==> config.mk <==
export PLATFORM = asap7
export DESIGN_NAME = reduce_tree_pipe
export DESIGN_NICKNAME = d
export VERILOG_FILES = /design/src/rtl/reduce_pkg.sv /design/src/rtl/reduce_stage.sv /design/src/rtl/reduce_tree_pipe.sv
export SDC_FILE = /design/constraint.sdc
export NUM_CORES = 1
export LEC_CHECK = 0
export BUFFER_PORTS_ARGS = -buffer_cell BUFx2_ASAP7_75t_R
export CORE_MARGIN = 1.5
export CORE_UTILIZATION = 59
export CORNER = TC
export DETAILED_ROUTE_END_ITERATION = 10
export HOLD_SLACK_MARGIN = 12.0
export PLACE_DENSITY = 0.86
export SYNTH_ARGS = -nofsm -noshare
export SYNTH_HDL_FRONTEND = slang
export SYNTH_SLANG_ARGS = --single-unit
==> constraint.sdc <==
# times in ps, capacitances in fF
create_clock -name clk -period 240 [get_ports clk]
set_input_delay 48 -clock clk [delete_from_list [all_inputs] [get_ports clk]]
set_output_delay 48 -clock clk [all_outputs]
set_load 1 [all_outputs]
==> src/rtl/reduce_pkg.sv <==
// Shared types and helpers for the pipelined reduction tree (reduce_tree_pipe).
// apply_op works on a 64-bit container; callers cast to and from their own word width.
package reduce_pkg;

    typedef enum logic [1:0] {
        OP_AND      = 2'b00,
        OP_OR       = 2'b01,
        OP_XOR      = 2'b10,
        OP_FULL_AND = 2'b11
    } reduce_op_e;

    localparam int MAX_WIDTH = 64;

    function automatic int levels(input int port_num);
        return $clog2(port_num);
    endfunction

    // FULL_AND combines like AND inside the tree; only the final output squeezes it to one bit.
    function automatic logic [MAX_WIDTH-1:0] apply_op(input reduce_op_e op,
                                                      input logic [MAX_WIDTH-1:0] a,
                                                      input logic [MAX_WIDTH-1:0] b);
        case (op)
            OP_OR:   return a | b;
            OP_XOR:  return a ^ b;
            default: return a & b;
        endcase
    endfunction

endpackage

==> src/rtl/reduce_stage.sv <==
// One tree level: folds IN_WORDS words pairwise into IN_WORDS/2 and registers
// data, op and valid. The whole stage advances only when en is high.
module reduce_stage #(
    parameter int IN_WORDS = 2,
    parameter int WIDTH    = 8
) (
    input  logic                              clk,
    input  logic                              reset,
    input  logic                              en,
    input  logic                              in_valid,
    input  logic [1:0]                        in_op,
    input  logic [IN_WORDS*WIDTH-1:0]         in_data,
    output logic                              out_valid,
    output logic [1:0]                        out_op,
    output logic [(IN_WORDS/2)*WIDTH-1:0]     out_data
);
    import reduce_pkg::*;

    localparam int OUT_WORDS = IN_WORDS / 2;

    logic                        valid_q, valid_d;
    logic [1:0]                  op_q, op_d;
    logic [OUT_WORDS*WIDTH-1:0]  data_q, data_d;
    logic [OUT_WORDS*WIDTH-1:0]  comb_data;

    always_comb begin
        comb_data = '0;
        for (int k = 0; k < OUT_WORDS; k++) begin
            comb_data[k*WIDTH +: WIDTH] = WIDTH'(apply_op(reduce_op_e'(in_op),
                                                          64'(in_data[(2*k)*WIDTH +: WIDTH]),
                                                          64'(in_data[(2*k+1)*WIDTH +: WIDTH])));
        end
    end

    always_comb begin
        valid_d = valid_q;
        op_d    = op_q;
        data_d  = data_q;
        if (en) begin
            valid_d = in_valid;
            op_d    = in_op;
            data_d  = comb_data;
        end
    end

    always_ff @(posedge clk) begin
        if (reset) begin
            valid_q <= 1'b0;
            op_q    <= 2'b00;
            data_q  <= '0;
        end else begin
            valid_q <= valid_d;
            op_q    <= op_d;
            data_q  <= data_d;
        end
    end

    assign out_valid = valid_q;
    assign out_op    = op_q;
    assign out_data  = data_q;

endmodule

==> src/rtl/reduce_tree_pipe.sv <==
// Pipelined PORT_NUM-input reducer (AND/OR/XOR/FULL_AND) with valid/ready on both sides.
// Define REDUCE_TREE_STATS_EN to add the saturating accepted-result counter out_count.
module reduce_tree_pipe #(
    parameter int PORT_NUM = 8,
    parameter int WIDTH    = 8
) (
    input  logic                        clk,
    input  logic                        reset,
    input  logic                        in_valid,
    output logic                        in_ready,
    input  logic [PORT_NUM*WIDTH-1:0]   in_data,
    input  logic [1:0]                  in_op,
    output logic                        out_valid,
    input  logic                        out_ready,
    output logic [WIDTH-1:0]            out_q
`ifdef REDUCE_TREE_STATS_EN
    ,
    output logic [15:0]                 out_count
`endif
);
    import reduce_pkg::*;

    localparam int LEVELS = levels(PORT_NUM);

    // Handshake: a beat moves on a cycle where valid && ready. The whole pipe
    // (bubbles included) moves together on adv, so in_ready is simply adv.
    logic adv;

    logic                       s0_valid_q, s0_valid_d;
    logic [1:0]                 s0_op_q, s0_op_d;
    logic [PORT_NUM*WIDTH-1:0]  s0_data_q, s0_data_d;

    logic [1:0]                 last_op;
    logic [WIDTH-1:0]           last_data;

    always_comb begin
        adv        = !out_valid || out_ready;
        in_ready   = adv;
        s0_valid_d = s0_valid_q;
        s0_op_d    = s0_op_q;
        s0_data_d  = s0_data_q;
        if (adv) begin
            s0_valid_d = in_valid;
            s0_op_d    = in_op;
            s0_data_d  = in_data;
        end
    end

    always_ff @(posedge clk) begin
        if (reset) begin
            s0_valid_q <= 1'b0;
            s0_op_q    <= 2'b00;
            s0_data_q  <= '0;
        end else begin
            s0_valid_q <= s0_valid_d;
            s0_op_q    <= s0_op_d;
            s0_data_q  <= s0_data_d;
        end
    end

    for (genvar i = 1; i <= LEVELS; i++) begin : g_lvl
        localparam int IW = PORT_NUM >> (i - 1);
        logic                       valid;
        logic [1:0]                 op;
        logic [(IW/2)*WIDTH-1:0]    data;

        if (i == 1) begin : g_first
            reduce_stage #(.IN_WORDS(IW), .WIDTH(WIDTH)) u_stage (
                .clk       (clk),
                .reset     (reset),
                .en        (adv),
                .in_valid  (s0_valid_q),
                .in_op     (s0_op_q),
                .in_data   (s0_data_q),
                .out_valid (valid),
                .out_op    (op),
                .out_data  (data)
            );
        end else begin : g_next
            reduce_stage #(.IN_WORDS(IW), .WIDTH(WIDTH)) u_stage (
                .clk       (clk),
                .reset     (reset),
                .en        (adv),
                .in_valid  (g_lvl[i-1].valid),
                .in_op     (g_lvl[i-1].op),
                .in_data   (g_lvl[i-1].data),
                .out_valid (valid),
                .out_op    (op),
                .out_data  (data)
            );
        end
    end

    assign out_valid = g_lvl[LEVELS].valid;
    assign last_op   = g_lvl[LEVELS].op;
    assign last_data = g_lvl[LEVELS].data;

    // The tree ran FULL_AND as AND; collapsing the surviving word finishes the full reduction.
    always_comb begin
        out_q = '0;
        if (out_valid) begin
            if (reduce_op_e'(last_op) == OP_FULL_AND) begin
                out_q[0] = &last_data;
            end else begin
                out_q = last_data;
            end
        end
    end

`ifdef REDUCE_TREE_STATS_EN
    logic [15:0] count_q, count_d;

    always_comb begin
        count_d = count_q;
        if (out_valid && out_ready && (count_q != 16'hFFFF)) begin
            count_d = count_q + 16'd1;
        end
    end

    always_ff @(posedge clk) begin
        if (reset) begin
            count_q <= 16'd0;
        end else begin
            count_q <= count_d;
        end
    end

    assign out_count = count_q;
`endif

endmodule

==> results of run 1 <==
final cells by class:
cell class / instances / area [sq um] / share of cell area [%]
inverter: 10 / 0.496 / 0.408
sequential: 132 / 38.5 / 31.7
tap: 92 / 2.68 / 2.21
multi-input combinational: 506 / 50.9 / 41.9
timing repair buffer: 268 / 23.8 / 19.6
clock buffer: 30 / 5.15 / 4.24
worst register-to-register path: cells and delay by family (launching register included):
kind / cells / stage delay (ps)
buffers and inverters: 4 / 108
flip-flops: 1 / 54
AO/OA/AOI/OAI: 1 / 30
AND/OR/NAND/NOR: 2 / 28
power by group through the flow:
stage	Combinational (W)	Sequential, W	Clock [W]
floorplan	0.000162	0.000753	0
global placement	0.000191	0.000757	0
detailed placement	0.000195	0.000758	0
CTS	0.000218	0.000740	0.000667
global route	0.000262	0.000743	0.000688
finish	0.000252	0.000741	0.000668
layer usage:
metal  up-vias  part of all wire, %  GRT usage, %
M1        2900                    -             -
M2        4000                   34          18.5
M3         487                   53          17.9
M4          69                  9.4          2.90
M5           0                  3.7          3.44
M6           0                    0             0
M7           -                    0             0
through the flow:
stage	setup TNS (ps)	setup slack (ps)	power, W	cell area (sq um)	std cells
after floorplan	0	14.0	0.000916	93.7	699
after global placement	0	5.61	0.000947	101	850
after detailed placement	0	1.49	0.000952	101	850
after CTS	-412	-63.3	0.00163	113	960
after global routing	-432	-69.5	0.00169	121	1038
final	-329	-60.8	0.00166	121	1038
layout by cell type (no fill, tap or decap), types with 2 or more instances in the layout:
| master | count |
|---|---|
| BUFx3 | 36 |
| BUFx6f | 16 |
| BUFx2 | 200 |
| BUFx4f | 11 |
| OR4x1 | 2 |
| OA21x2 | 6 |
| INVx2 | 2 |
| OA211x2 | 178 |
| INVx1 | 7 |
| BUFx4 | 2 |
| XNOR2x2 | 3 |
| AOI21x1 | 8 |
| NAND2x1 | 229 |
| OR2x2 | 48 |
| NOR2x2 | 6 |
| AND2x2 | 2 |
| BUFx16f | 2 |
| BUFx12f | 8 |
| BUFx10 | 22 |
| OR2x4 | 8 |
| DFFHQNx1 | 132 |
| NOR2x1 | 10 |
logic make-up (layout without fill, tap and decap cells):
| family | count (synthesis) | in the layout | synth area share [%] |
|---|---|---|---|
| compound gates | 196 | 196 | 24.3 |
| simple gates | 307 | 307 | 29.0 |
| xor+xnor | 3 | 3 | 0.514 |
| buf+inv | 61 | 308 | 5.06 |
| flops | 132 | 132 | 41.1 |
worst max-delay path by stage:
stage                                        startpoint                               endpoint  depth (start not counted)
floorplan                                    s0_op_q[0]  g_lvl[1].g_first.u_stage.out_data[28]                          5
global placement     g_lvl[1].g_first.u_stage.out_op[1]    g_lvl[2].g_next.u_stage.out_data[0]                          4
detailed placement   g_lvl[1].g_first.u_stage.out_op[1]    g_lvl[2].g_next.u_stage.out_data[0]                          4
CTS                 g_lvl[3].g_next.u_stage.out_data[3]                               out_q[0]                          4
global route        g_lvl[3].g_next.u_stage.out_data[3]                               out_q[0]                          4
finish              g_lvl[3].g_next.u_stage.out_data[3]                               out_q[0]                          4
registers in the layout, summed over array words and instances, names as in the netlist:
register                         cells
g_lvl.g_first.u_stage.out_data      32
g_lvl.g_first.u_stage.out_op         2
g_lvl.g_first.u_stage.out_valid      1
g_lvl.g_next.u_stage.out_data       24
g_lvl.g_next.u_stage.out_op          4
g_lvl.g_next.u_stage.out_valid       2
s0_data_q                           64
s0_op_q                              2
s0_valid_q                           1
what timing repair did:
action | CTS | global route
cloned | 0 | 12
pin swaps | 8 | 6
gates resized for setup | 22 | 38
hold buffers | 73 | 56
setup buffers | 7 | 10
hold endpoints to repair | 67 | 56
endpoints found under the setup margin | 11 | 113
==> metrics.md, run 1 <==
| Metric | Value |
|---|---|
| Rows | 46 |
| Sw Ratio | 23.5% |
| Wire per inst | 2.01 um |
| DR WL M3 | 1.10 mm |
| Vias in the first global route | 6409 |
| Unique cell type count in the Yosys netlist | 22 |
| Top post-synthesis cells by count | 229 x NAND2x1, 178 x OA211x2, 132 x DFFHQNx1, 49 x OR2x2, 36 x BUFx2 |
| Die Wd | 15.6 um |
| Relative slew slack | 57.2% |
| Worst reg-to-reg path cell count | 7 |
| Maximum root-to-sink buffer count | 2 |
| # diodes | 0 |
| Largest net degree at the start of global routing | 113 |
| Synth top area share | 41.1% |
| CP cell instances | OR4x1 > OR4x1 > AOI211x1 > BUFx3 |
| Via Count | 7456 |
| Final Net Count | 1005 |
| DR iter-0 viols | 204 |
| Total GRT Usage | 8.75% |
| M4 wire length | 195 um |
| H-tree levels | 4 |
| Reg2Reg Setup Slack | 6 ps |
| Hold Startpoint | in_data[17] |
| Ranking of synthesized cells by area | DFFHQNx1 41%, OA211x2 22%, NAND2x1 21% |
| Final worst-path cycle share | 125% |
| Power Density | 13700 mW/mm^2 |
| Drt first pass iters | 4 |
| Int Pwr | 0.00127 W |
| Clk pwr share | 40.2% |
| Gate power share | 15.2% |
| HP Class | in2reg |
| Sw power | 0.000391 W |
| Fin util | 77.7% |
| Register area share after synthesis | 41.1% |
| GP Congestion | 0.538 |
| Prevailing post-synth register cell | DFFHQNx1 |
| Setup violators final | 10 |
| FILL cells | 621 |
| Worst path required time | 192 ps |
| Top-count cell post-synth | NAND2x1 |
| Final Hold Vio Count | 0 |
| WHS | 15.7 ps |
| Post-synth top area cell | DFFHQNx1 |
| CTS clk-pin slew, worst paths | 14 ps |
| Most Frequent Cell on Critical Path | OR4x1 |
| Port bufs | 79 |
| Status | finished with violations |
| Share of layout cells above drive strength 1 | 58.6% |
| Vias/cell | 7.18 |
| Number of buffers created by CTS | 17 |
| Later-pin clock latency in the skew report | 84 ps |
| Slowest-stage cell, CP | DFFHQNx1 |
| Pleak | 125 nW |
| Critical path launch point type | flip-flop |
| Peak supply drop | 5330 uV |
| Critical path class | reg2out |
| Worst clock skew | 4.90 ps |
| Max Slew Vio Count | 0 |
| Worst path buffer plus inverter count | 1 |
| Initial Util | 59.9% |
| Final worst slack | -60.8 ps |
| Layout area overhead | 29.7% |
| RSZ-0062 raised after global routing | yes |
| R2r startpoint | g_lvl[3].g_next.u_stage.out_valid |
| Worst EP arrival | 253 ps |
| Post-route ant nets | 0 |
| Synthesized area | 93.7 sq um |
| First-pass GRT wire length | 2.87 mm |
| Die area | 243 sq um |
| DRC viols | 0 |
| Core ar. | 156 sq um |
| Async set or reset register ratio after synthesis | 0% |
| Synth Area per Inst | 0.134 sq um |
| CP top delay family | simple AND/OR/NAND/NOR gates |
| CP peak stage delay | 53 ps |
| Worst-Margin Slew | 137 ps |
| Cell count after synthesis | 699 |
| R2R Path End | g_lvl[2].g_next.u_stage.out_data[11] |
| Worst Path Max Fanout | 2 |
| Synth Net Count | 769 |
| Yosys Warn Count | 1 |
| Chip Height | 15.6 um |
| Root Driver | BUFx4 |
| Sink Count | 132 |
| Setup crit end kind | output pin |
| Hold Crit Endpoint | s0_data_q[17] |
| TritonCTS clock tree | done |
| Routed length on M2 | 713 um |
| Max frequency | 3330 MHz |
| Sequential power share | 44.6% |
| Hold Path Depth | 3 |
| Failing checks | setup timing |
| Ports | 80 |
| Grt ovf | 0 |
| Final Critical Period | 301 ps |
| Final WL | 2.09 mm |
| FF+latch count, synth | 132 |
| Max-cap violations | 0 |
| Hpwl dp | 1.15 mm |
(Power assumes the default switching activity.)
==> run 2: changes to the inputs <==
--- a/config.mk
+++ b/config.mk
@@ -6,12 +6,12 @@
 export NUM_CORES = 1
 export LEC_CHECK = 0
 export BUFFER_PORTS_ARGS = -buffer_cell BUFx2_ASAP7_75t_R
-export CORE_MARGIN = 1.5
 export CORE_UTILIZATION = 59
 export CORNER = TC
 export DETAILED_ROUTE_END_ITERATION = 10
 export HOLD_SLACK_MARGIN = 12.0
 export PLACE_DENSITY = 0.86
+export RECOVER_POWER = 50
 export SYNTH_ARGS = -nofsm -noshare
 export SYNTH_HDL_FRONTEND = slang
 export SYNTH_SLANG_ARGS = --single-unit
==> run 2 against run 1 <==
Compared with the run above:
- critical path type unchanged
- global-route usage rose by 1.4 points
- maximum frequency rose by 1.0%
- cell count fell by 0.48%
- the run still ends with setup timing unresolved
- design area fell by 1.3%
- utilization fell by 0.71 points
- non-clock buffer count fell by 8
- setup slack improved by 3.0 ps
- worst hold slack improved by 4.4 ps
- first-iteration DRC count fell by 14%
- critical endpoint unchanged
==> metrics.md, run 2 (synthesis results as in run 1) <==
| Metric | Value |
|---|---|
| RSZ-0062 raised after global routing | yes |
| R2r startpoint | g_lvl[3].g_next.u_stage.out_valid |
| DR iter-0 viols | 176 |
| Worst path required time | 192 ps |
| Final worst-path cycle share | 124% |
| M4 wire length | 163 um |
| Worst-Margin Slew | 98.2 ps |
| Relative slew slack | 69.3% |
| Layout area overhead | 28.0% |
| Final Hold Vio Count | 0 |
| Sink Count | 132 |
| CP cell instances | OR4x1 > OR4x1 > AOI211x1 > BUFx3 |
| Most frequent cells in the layout | 227 x NAND2x1, 210 x BUFx2, 178 x OA211x2, 132 x DFFHQNx1, 48 x OR2x2 |
| Max-cap violations | 0 |
| Rows | 46 |
| Hold Crit Endpoint | s0_op_q[1] |
| Setup crit end kind | output pin |
| Maximum root-to-sink buffer count | 2 |
| R2R Path End | g_lvl[2].g_next.u_stage.out_data[1] |
| Design area | 120 sq um |
| Chip Height | 14.6 um |
| Initial Util | 60.2% |
| Die Wd | 14.6 um |
| Uppermost routed layer | M5 |
| CTS clk-pin slew, worst paths | 15 ps |
| Routed length on M2 | 663 um |
| Total negative slack | -1007 ps |
| Number of buffers created by CTS | 17 |
| Port bufs | 79 |
| Reg2Reg Setup Slack | -19 ps |
| Storage cell area | 38.5 sq um |
| FILL cells | 643 |
| GP Congestion | 0.545 |
| WHS | 20.1 ps |
| Core ar. | 156 sq um |
| First-pass GRT wire length | 2.85 mm |
| Root Driver | BUFx4 |
| CP peak stage delay | 53 ps |
| Max reg flops | 64 |
| Total GRT Usage | 10.1% |
| Share of layout cells above drive strength 1 | 58.2% |
| TritonCTS clock tree | done |
| Setup violators final | 117 |
| Via Count | 7234 |
| Hold Startpoint | in_op[1] |
| Post-route ant nets | 0 |
| Final Critical Period | 298 ps |
| Die area | 213 sq um |
| # diodes | 0 |
| Most common cell after layout, fill and taps aside | NAND2x1 |
| Power Density | 13900 mW/mm^2 |
| Worst reg-to-reg path cell count | 6 |
| Max Slew Vio Count | 0 |
| Pleak | 120 nW |
| Dpl cell area | 102 sq um |
| Final worst slack | -57.8 ps |
| Footprint of the multi-input gates | 51.0 sq um |
| Peak supply drop | 5020 uV |
| DR WL M3 | 1.02 mm |
| Status | finished with violations |
| Hpwl dp | 1.13 mm |
| Drt first pass iters | 4 |
| Later-pin clock latency in the skew report | 83 ps |
| Final Net Count | 998 |
| Worst EP arrival | 250 ps |
| HP Class | in2reg |
| Worst clock skew | 5.64 ps |
| Vias/cell | 7.00 |
| Failing checks | setup timing |
| Max frequency | 3360 MHz |
| Most Frequent Cell on Critical Path | OR4x1 |
| Largest net degree at the start of global routing | 46 |
| Largest reg by FF count | s0_data_q |
| Hold Path Depth | 3 |
| Final WL | 1.92 mm |
| Wire per inst | 1.86 um |
| Worst Path Max Fanout | 2 |
| Grt ovf | 0 |
| Ports | 80 |
| H-tree levels | 4 |
| Critical path launch point type | flip-flop |
| Critical path class | reg2out |
| Vias in the first global route | 6531 |
| Slowest-stage cell, CP | DFFHQNx1 |
| DRC viols | 0 |
==> run 2: cell count changes in the layout (fill, tap and decap cells not counted), sizes merged <==
cell / previous run / this run
XNOR2: 3 / 4
INV: 10 / 15
BUF: 298 / 287
==> run 2: what timing repair did <==
action,in CTS,in global routing
pin swaps,10,8
hold buffers,97,37
endpoints found under the hold margin,67,37
endpoints found under the setup margin,10,91
setup buffers,7,2
cloned,0,4
gates resized for setup,19,15
==> run 2: worst max-delay path, delay by kind of cell (launching register included) <==
kind | cells | cell delay, ps
compound gates | 1 | 16
simple gates | 2 | 77
flops | 1 | 53
buf+inv | 1 | 21
==> run 2: power breakdown <==
part | total, W | internal, W | switching [W]
clock | 0.000683 | 0.000425 | 0.000258
sequential | 0.000741 | 0.000698 | 0.0000434
combinational | 0.000243 | 0.000147 | 0.0000968
==> run 2: cell type report <==
type / instances / area share [%]
clock buffer: 27 / 4.15
multi-input combinational: 507 / 42.6
sequential: 132 / 32.1
timing repair buffer: 260 / 18.2
clock inverter: 5 / 0.304
inverter: 10 / 0.426
tap: 92 / 2.24
==> run 2: through the flow <==
stage | instances | setup WS, ps | utilization, % | power, W
2_1_floorplan | 699 | 14.0 | - | 0.000916
3_3_place_gp | 854 | 6.53 | 65.6 | 0.000949
3_5_place_dp | 854 | 2.86 | 65.6 | 0.000953
4_1_cts | 990 | -60.6 | 74.4 | 0.00165
5_1_grt | 1033 | -68.7 | 77.0 | 0.00170
6_report | 1033 | -57.8 | 77.0 | 0.00167
==> run 2: worst max-delay path by stage <==
stage	start	end	slack, ps	depth (start not counted)
final	g_lvl[3].g_next.u_stage.out_data[3]	out_q[0]	-58	4
after global routing	g_lvl[3].g_next.u_stage.out_data[3]	out_q[0]	-69	4
after CTS	g_lvl[3].g_next.u_stage.out_data[3]	out_q[0]	-61	4
after detailed placement	g_lvl[1].g_first.u_stage.out_op[1]	g_lvl[2].g_next.u_stage.out_data[6]	3	4
after global placement	g_lvl[1].g_first.u_stage.out_op[1]	g_lvl[2].g_next.u_stage.out_data[11]	7	4
after floorplan	s0_op_q[0]	g_lvl[1].g_first.u_stage.out_data[28]	14	5
==> run 2: metal layers <==
layer / track usage, % / vias up
M7: 0 / -
M6: 0 / 0
M5: 3.51 / 0
M4: 3.27 / 72
M3: 21.3 / 405
M2: 21.1 / 3869
M1: - / 2888
==> run 3: changes to the inputs <==
--- a/config.mk
+++ b/config.mk
@@ -9,6 +9,7 @@
 export CORE_UTILIZATION = 59
 export CORNER = TC
 export DETAILED_ROUTE_END_ITERATION = 10
+export GPL_TIMING_DRIVEN = 0
 export HOLD_SLACK_MARGIN = 12.0
 export PLACE_DENSITY = 0.86
 export RECOVER_POWER = 50
==> run 3 against run 2 <==
Compared with the run above:
- the flow still finishes with violations (setup timing)
- cell count grew 1.5%
- routed wire length is 10% higher
- die area is the same
- sequential share of layout area grew 0.11 points
- critical path type unchanged
- total power down 1.6%
- largest power group unchanged
- via count increased by 5.0%
- utilization down 0.25 points
- first-iteration DRC count fell by 1.7%
- non-clock buffer count increased by 17
- maximum frequency about the same
- clock power shrank 5.1%
- setup slack lost 0.092 ps
==> metrics.md, run 3 (synthesis results as in run 1) <==
| Metric | Value |
|---|---|
| Status | finished with violations |
| Failing checks | setup timing |
| Layout area overhead | 27.6% |
| Rows | 46 |
| Placed Cells | 870 |
| HP Class | in2reg |
| Peak supply drop | 5290 uV |
| Post-route ant nets | 0 |
| DP Worst Slack | -18.6 ps |
| Largest reg by FF count | s0_data_q |
| Worst-Margin Slew | 84.7 ps |
| Max frequency | 3360 MHz |
| Final worst-path cycle share | 124% |
| Setup violators final | 87 |
| Max-cap violations | 0 |
| Worst clock skew | 5.74 ps |
| Hold Startpoint | in_data[59] |
| Hpwl dp | 1.34 mm |
| Chip Height | 14.6 um |
| Initial Util | 60.2% |
| Ports | 80 |
| Die Wd | 14.6 um |
| Critical path class | reg2out |
| RSZ-0062 raised after global routing | yes |
| Routed length on M2 | 737 um |
| Grt ovf | 0 |
| Maximum root-to-sink buffer count | 2 |
| Total negative slack | -583 ps |
| Pleak | 117 nW |
| Critical path launch point type | flip-flop |
| Final worst slack | -57.9 ps |
| Drt first pass iters | 4 |
| Vias/cell | 7.25 |
| Vias in the first global route | 6813 |
| Worst path required time | 192 ps |
| CTS clk-pin slew, worst paths | 14 ps |
| Later-pin clock latency in the skew report | 84 ps |
| Reg2Reg Setup Slack | -10 ps |
| End of the critical path | out_q[0] |
| Final Hold Vio Count | 0 |
| R2r startpoint | g_lvl[3].g_next.u_stage.out_valid |
| Sink Count | 132 |
| TritonCTS clock tree | done |
| Largest net degree at the start of global routing | 17 |
| Total GRT Usage | 11.4% |
| Die area | 213 sq um |
| Most common cell after layout, fill and taps aside | NAND2x1 |
| Worst EP arrival | 250 ps |
| FILL cells | 645 |
| Worst Path Max Fanout | 2 |
| Setup crit end kind | output pin |
| Core ar. | 156 sq um |
| Share of layout cells above drive strength 1 | 58.8% |
| Wire per inst | 2.02 um |
| Via Count | 7593 |
| DRC viols | 0 |
| Final WL | 2.11 mm |
| # diodes | 0 |
| H-tree levels | 4 |
| Relative slew slack | 73.5% |
| Worst reg-to-reg path cell count | 7 |
| First-pass GRT wire length | 3.13 mm |
| Final Critical Period | 298 ps |
| Power Density | 13700 mW/mm^2 |
| R2R Path End | s0_data_q[22] |
| Port bufs | 79 |
| Final Net Count | 1014 |
| DR WL M3 | 1.11 mm |
| Max reg flops | 64 |
| Most frequent cells in the layout | 229 x NAND2x1, 225 x BUFx2, 178 x OA211x2, 132 x DFFHQNx1, 48 x OR2x2 |
| Root Driver | BUFx4 |
| M4 wire length | 195 um |
| Number of buffers created by CTS | 17 |
| GP Congestion | 0.564 |
| DR iter-0 viols | 173 |
| Crit path from | g_lvl[3].g_next.u_stage.out_data[6] |
| Fin cells | 1048 |
| Max Slew Vio Count | 0 |
run 3: changes by cell type in the layout (fill, tap and decap cells not counted), sizes merged:
cell	change
BUF	+20
INV	-4
XNOR2	-1
run 3: worst max-delay path, cell delays in order (launching register included):
cell and delay (ps):
DFFHQNx1 54, OR4x1 42, OR4x1 36, AOI211x1 15, BUFx3 21
run 3: what timing repair did:
action,CTS,global route
hold buffers,76,55
setup endpoints to repair,48,84
endpoints found under the hold margin,67,55
pin swaps,9,6
setup buffers,12,7
resized for setup,17,35
run 3: worst min path at each step:
stage / endpoint / slack (ps) / cells past startpoint
after global routing: s0_data_q[61] / 12 / 3
after detailed placement: g_lvl[3].g_next.u_stage.out_valid / 59 / 1
after global placement: g_lvl[3].g_next.u_stage.out_valid / 59 / 1
after CTS: s0_data_q[44] / 12 / 3
final: s0_data_q[59] / 16 / 3
after floorplan: g_lvl[3].g_next.u_stage.out_valid / 43 / 1
run 3: power by group:
group	internal, W	switching, W
combinational	0.000151	0.000101
clock	0.000402	0.000246
sequential	0.000698	0.0000431
total	0.00125	0.000390
run 3: area by class of cell:
class	instances	area (sq um)	share of cell area (%)
well taps	92	2.68	2.25
multi-input cells	506	50.8	42.5
flip-flops and latches	132	38.5	32.2
inverters	10	0.496	0.415
clock inverters	1	0.0729	0.0610
clock buffers	30	4.93	4.12
plain buffers	48	4.78	4.00
repair buffers	229	17.2	14.4
run 3: per-stage QoR:
step	cell area, sq um	total power (W)	hold slack (ps)	util (%)
2_1_floorplan	93.7	0.000916	42.7	-
3_3_place_gp	102	0.000953	59.4	65.6
3_5_place_dp	102	0.000958	58.9	65.6
4_1_cts	114	0.00162	12.0	73.4
5_1_grt	119	0.00167	12.3	76.8
6_report	119	0.00164	16.2	76.8
run 3: per-layer routing:
layer | vias up | share of wire, % | global-route usage, %
M1 | 2919 | - | -
M2 | 4090 | 35 | 24.2
M3 | 506 | 53 | 24.4
M4 | 78 | 9.2 | 3.07
M5 | 0 | 3.2 | 3.47
M6 | 0 | 0 | 0
M7 | - | 0 | 0
